### config.mk
export PLATFORM = ihp-sg13g2
export DESIGN_NAME = calc_sequencer
export DESIGN_NICKNAME = d
export VERILOG_FILES = /design/src/rtl/calc_sequencer.sv
export SDC_FILE = /design/constraint.sdc
export NUM_CORES = 1
export LEC_CHECK = 0
export ABC_CLOCK_PERIOD_IN_PS = 2950
export BUFFER_PORTS_ARGS = -buffer_cell sg13g2_buf_4
export CAP_MARGIN = 20
export CELL_PAD_IN_SITES_DETAIL_PLACEMENT = 2
export CELL_PAD_IN_SITES_GLOBAL_PLACEMENT = 2
export CORE_ASPECT_RATIO = 0.75
export CORE_MARGIN = 20
export CORE_UTILIZATION = 30
export DETAILED_ROUTE_END_ITERATION = 6
export GPL_TIMING_DRIVEN = 0
export PLACE_DENSITY_LB_ADDON = 0.1
export SYNTH_ARGS = -nofsm -noshare
export SYNTH_HDL_FRONTEND = slang
export SYNTH_SLANG_ARGS = --single-unit
### constraint.sdc
create_clock -name clk -period 2.95 [get_ports clk]
set_clock_uncertainty 0.15 [all_clocks]
set_input_delay 0.59 -clock clk [delete_from_list [all_inputs] [get_ports clk]]
set_output_delay 0.59 -clock clk [all_outputs]
set_load 0.02 [all_outputs]
### src/rtl/calc_sequencer.sv
`default_nettype none
// ============================================================================
// Module   : calc_sequencer
// Brief    : Key-driven operand/operator/execute sequencer for the grid
//            calculator; drives an external ALU and selects the display value.
// Revision : 1.0 - initial release
// ============================================================================
module calc_sequencer #(
  parameter int DIGITS = 4,
  parameter int WIDTH  = 4 * DIGITS
) (
  input  logic             clk,
  input  logic             rst,
  input  logic             key_valid,
  input  logic [4:0]       key_val,
  input  logic [WIDTH-1:0] alu_result,
  output logic [WIDTH-1:0] operand_a,
  output logic [WIDTH-1:0] operand_b,
  output logic [2:0]       alu_op,
  output logic [WIDTH-1:0] display_value,
  output logic             result_valid,
  output logic [2:0]       state
);

  localparam int CW = $clog2(DIGITS + 1);
  localparam logic [CW-1:0] C_CNT_MAX = CW'(DIGITS);
  localparam logic [CW-1:0] C_CNT_ONE = CW'(1);

  localparam logic [4:0] C_KEY_EXE = 5'h13;
  localparam logic [4:0] C_KEY_CE  = 5'h16;
  localparam logic [4:0] C_KEY_CLR = 5'h17;

  typedef enum logic [2:0] {
    ST_A    = 3'd0,
    ST_B    = 3'd1,
    ST_EXEC = 3'd2,
    ST_RES  = 3'd3
  } state_t;

  state_t          state_q, state_d;
  logic [WIDTH-1:0] a_q, a_d, b_q, b_d, result_q, result_d;
  logic [2:0]       op_q, op_d;
  logic [CW-1:0]    cnt_q, cnt_d;

  logic             is_digit, is_op, cnt_room;
  logic [2:0]       op_code;
  logic [WIDTH-1:0] a_shift, b_shift, digit_ext;

  // Key decode: digit class, operator class and operator-to-ALU encoding.
  always_comb begin
    is_digit  = (key_val[4] == 1'b0);
    is_op     = 1'b1;
    op_code   = 3'd0;
    case (key_val)
      5'h10:   op_code = 3'd0;  // ADD
      5'h14:   op_code = 3'd1;  // SUB
      5'h11:   op_code = 3'd2;  // MULT
      5'h12:   op_code = 3'd3;  // AND
      5'h15:   op_code = 3'd4;  // OR
      default: is_op   = 1'b0;
    endcase
    cnt_room  = (cnt_q < C_CNT_MAX);
    a_shift   = {a_q[WIDTH-5:0], key_val[3:0]};
    b_shift   = {b_q[WIDTH-5:0], key_val[3:0]};
    digit_ext = {{(WIDTH-4){1'b0}}, key_val[3:0]};
  end

  // Next-state and register-update logic for the entry/execute cycle.
  always_comb begin
    state_d  = state_q;
    a_d      = a_q;
    b_d      = b_q;
    result_d = result_q;
    op_d     = op_q;
    cnt_d    = cnt_q;
    if (state_q == ST_EXEC) begin
      // Single capture cycle; any key arriving now is dropped, CLR included.
      result_d = alu_result;
      state_d  = ST_RES;
    end else if (key_valid) begin
      if (key_val == C_KEY_CLR) begin
        a_d      = '0;
        b_d      = '0;
        result_d = '0;
        op_d     = 3'd0;
        cnt_d    = '0;
        state_d  = ST_A;
      end else begin
        case (state_q)
          ST_A: begin
            if (is_digit) begin
              if (cnt_room) begin
                a_d   = a_shift;
                cnt_d = cnt_q + C_CNT_ONE;
              end
            end else if (is_op) begin
              op_d    = op_code;
              b_d     = '0;
              cnt_d   = '0;
              state_d = ST_B;
            end else if (key_val == C_KEY_CE) begin
              a_d   = '0;
              cnt_d = '0;
            end
          end
          ST_B: begin
            if (is_digit) begin
              if (cnt_room) begin
                b_d   = b_shift;
                cnt_d = cnt_q + C_CNT_ONE;
              end
            end else if (is_op) begin
              op_d = op_code;
            end else if (key_val == C_KEY_EXE) begin
              state_d = ST_EXEC;
            end else if (key_val == C_KEY_CE) begin
              b_d   = '0;
              cnt_d = '0;
            end
          end
          ST_RES: begin
            if (is_digit) begin
              a_d     = digit_ext;
              cnt_d   = C_CNT_ONE;
              state_d = ST_A;
            end else if (is_op) begin
              // Chain: the previous result becomes the new left operand.
              a_d     = result_q;
              op_d    = op_code;
              b_d     = '0;
              cnt_d   = '0;
              state_d = ST_B;
            end else if (key_val == C_KEY_EXE) begin
              // Repeat last operation with the result as the new left operand.
              a_d     = result_q;
              state_d = ST_EXEC;
            end else if (key_val == C_KEY_CE) begin
              a_d     = '0;
              cnt_d   = '0;
              state_d = ST_A;
            end
          end
          default: state_d = ST_A;
        endcase
      end
    end
  end

  // State and datapath registers; asynchronous active-low reset.
  always_ff @(posedge clk or negedge rst) begin
    if (!rst) begin
      state_q  <= ST_A;
      a_q      <= '0;
      b_q      <= '0;
      result_q <= '0;
      op_q     <= 3'd0;
      cnt_q    <= '0;
    end else begin
      state_q  <= state_d;
      a_q      <= a_d;
      b_q      <= b_d;
      result_q <= result_d;
      op_q     <= op_d;
      cnt_q    <= cnt_d;
    end
  end

  // Display selection and direct register outputs.
  always_comb begin
    display_value = a_q;
    case (state_q)
      ST_A:    display_value = a_q;
      ST_B:    display_value = (cnt_q != '0) ? b_q : a_q;
      ST_EXEC: display_value = b_q;
      ST_RES:  display_value = result_q;
      default: display_value = a_q;
    endcase
    operand_a    = a_q;
    operand_b    = b_q;
    alu_op       = op_q;
    result_valid = (state_q == ST_RES);
    state        = state_q;
  end

endmodule
`default_nettype wire

==> results_dict.tcl <==
set metrics [dict create \
    ys.warnings.count 1 \
    fin_util 0.3893 \
    fmax_mhz 365.8 \
    p_per_area_mw_per_mm2 413.2 \
    row_count 31 \
    area_growth_pct 26.40 \
    crit_type "register to primary output" \
    grt_usage 0.07536 \
    cp.required_ns 2.21 \
    crit_arrival_ns 1.99 \
    grt_pass1_vias 3489 \
    die_height_um 159.9 \
    io_buffers 75 \
    yosys.area_share.simple 0.2076 \
    ioPinCount 79 \
    synth_cells 377 \
    cts_setup_buffers 0 \
    start_kind "register" \
    peakVddDrop_uv 6820 \
    cp_common_cell "buf_1" \
    syn-num-nets 401 \
    cts_made_buffers 9 \
    grt_setup_unrepaired "no" \
    wl_um 17650 \
    clockBufferDepth 2 \
    endpoint "display_value[13]" \
    drive_gt1_frac 0.1996 \
    regArea_mm2 0.002743 \
    synth_area_per_cell_um2 15.26 \
    reg2reg_to "operand_a[0]" \
    start_util 0.3080 \
    status "finished clean" \
    ys_top_cells_by_count "dfrbpq_1, nand2_1, a22oi_1, inv_1, o21ai_1" \
    hold_violations 0 \
    grt.overflow.total 0 \
    ctsHtreeMaxLevel 3 \
    synth_xor_area_frac 0.002524 \
    end_kind "primary output" \
    multiInputGateArea_mm2 0.002522 \
    finalCritPeriodShare 0.9266 \
    rr_worst_depth 12 \
    routabilityCongestion 0.5258 \
    dp.final_hpwl_um 14390 \
    synth_cell_types 32 \
    cts_sinks 56 \
    synth_area_leaders "dfrbpq_1, a22oi_1, nand2_1" \
    antenna_found_initial 0 \
    wl_per_cell_um 35.94 \
    clkLatencyLatePin_ns 0.18 \
    relSlewSlack 0.7606 \
    path_cells "buf_8 -> buf_1 -> a21oi_1 -> nor2_1 -> buf_1 -> buf_1 -> nand2_1 -> nand2_1 -> buf_4" \
    viasPerCell 6.193 \
    synth_most_common_cell "dfrbpq_1" \
    hp-class "register to register" \
    via_count 3041 \
    ff2ff_setup_slack_ns 0.61 \
    tightest_slew_ns 0.6003 \
    synthMuxAreaShare 0.05049 \
    ys_seq_area_frac 0.4771 \
    drt_iter0_markers 109 \
    final_nets 517 \
    die-area_mm2 0.03196 \
    dp_cells 482 \
    slowest_delay_ns 0.39 \
    postCtsResizedCells 0 \
    slowest_stage "nor2_1" \
    maxSlewViolCount 0 \
    yosysTopAreaCell "dfrbpq_1" \
    nWellTaps 0 \
    netlist.area_leader.share 0.4771 \
    postRouteAntennaNets 0 \
    setup_tns_ns 0 \
    rr_startpoint "state[0]" \
    synth_comb_area_leader "simple AND/OR/NAND/NOR gates" \
    clk_pin_slew_ns 0.04 \
    syn-cell-area_mm2 0.005752 \
    drv_fanout 0 \
    crit_start "state[0]" \
    grt_max_degree 9 \
    maxCapViolations 0 \
    cts_tree "built" \
    route.detailed.drc 0 \
    synth_compound_gate_area_share 0.1777 \
    firstDrtPassIters 4 \
    core_region_area_mm2 0.01867 \
    hold_buffers 0 \
    cts-root-buf "buf_8" \
    setup_viol 0 \
    hold_start "result_q[12]" \
    fill_cells 1294 \
    die_x_um 199.9 \
    finalNonFillerCells 491 \
    grt_pass1_wl_um 26560 \
    synth_ff_type "dfrbpq_1" \
    path_max_fanout 8 \
    ys_seq_elements 56 \
    min_period_ns 2.734 \
    leakagePower_uw 0.7406 \
    diodes 0 \
]
## per-stage QoR
step                      hold slack, ns  power, uW  cell area [um2]  worst slack, ns
after floorplan                   0.1289       2054             5752            1.055
after global placement            0.1507       2572             6840           0.6516
after detailed placement          0.1587       2624             7058           0.3046
after CTS                         0.1686       3036             7270           0.1774
after global routing              0.1836       3163             7270         0.007744
final                             0.1675       3004             7270           0.2164
## cell usage in the layout, fill, tap and decap left out, drive strengths merged, types with 3 or more instances in the layout
cell type,instances
nor2b,3
nand2b,18
nor3,6
dfrbpq,56
o21ai,34
a21oi,13
nand2,52
nand3,9
and2,20
a22oi,47
nand4,6
nor2,13
and3,3
inv,43
mux2,16
a221oi,5
buf,137
## flip-flops by register name, indices dropped and copies added (netlist names)
register	cells
result_q	16
operand_b	16
operand_a	16
cnt_q	3
state	2
alu_op	3
## logic make-up after synthesis
logic type                Yosys count
xor gates and xnor gates            1
other                               1
muxes                              16
AOI/OAI and AO/OA                 100
and+or+nand+nor                   136
DFF                                56
buffers and inverters              67
## worst min-delay path by stage
stage,to,slack [ns],cells after the start
final,result_q[12],0.17,2
after global routing,result_q[4],0.18,2
after CTS,result_q[12],0.17,2
after detailed placement,result_q[12],0.16,2
after global placement,result_q[0],0.15,2
after floorplan,cnt_q[0],0.13,2
## report_power, final
group,switching (uW),internal (uW)
Combinational,549,472
Sequential,189,1390
Clock,182,225
Total,920,2080
## layer usage
metal / routed length (um) / track usage
Metal2: 8755 / 0.1655
Metal3: 8808 / 0.1381
Metal4: 81 / 0
Metal5: 0 / 0
## layout make-up
type,instances,area share
Timing Repair Buffer,105,0.1797
Clock buffer,9,0.02920
Buffer,24,0.03369
Inverter,43,0.03219
Sequential cell,56,0.3773
Tie cell,1,0.0009983
Multi-Input combinational cell,253,0.3469
## critical path: cells and delay by family (launching register included)
kind / cells / cell delay, ns
AOI/OAI and AO/OA: 1 / 0.36
buffers and inverters: 5 / 0.67
DFF: 1 / 0.20
and+or+nand+nor: 3 / 0.57
Note: power is estimated with default switching activity, not from simulation.
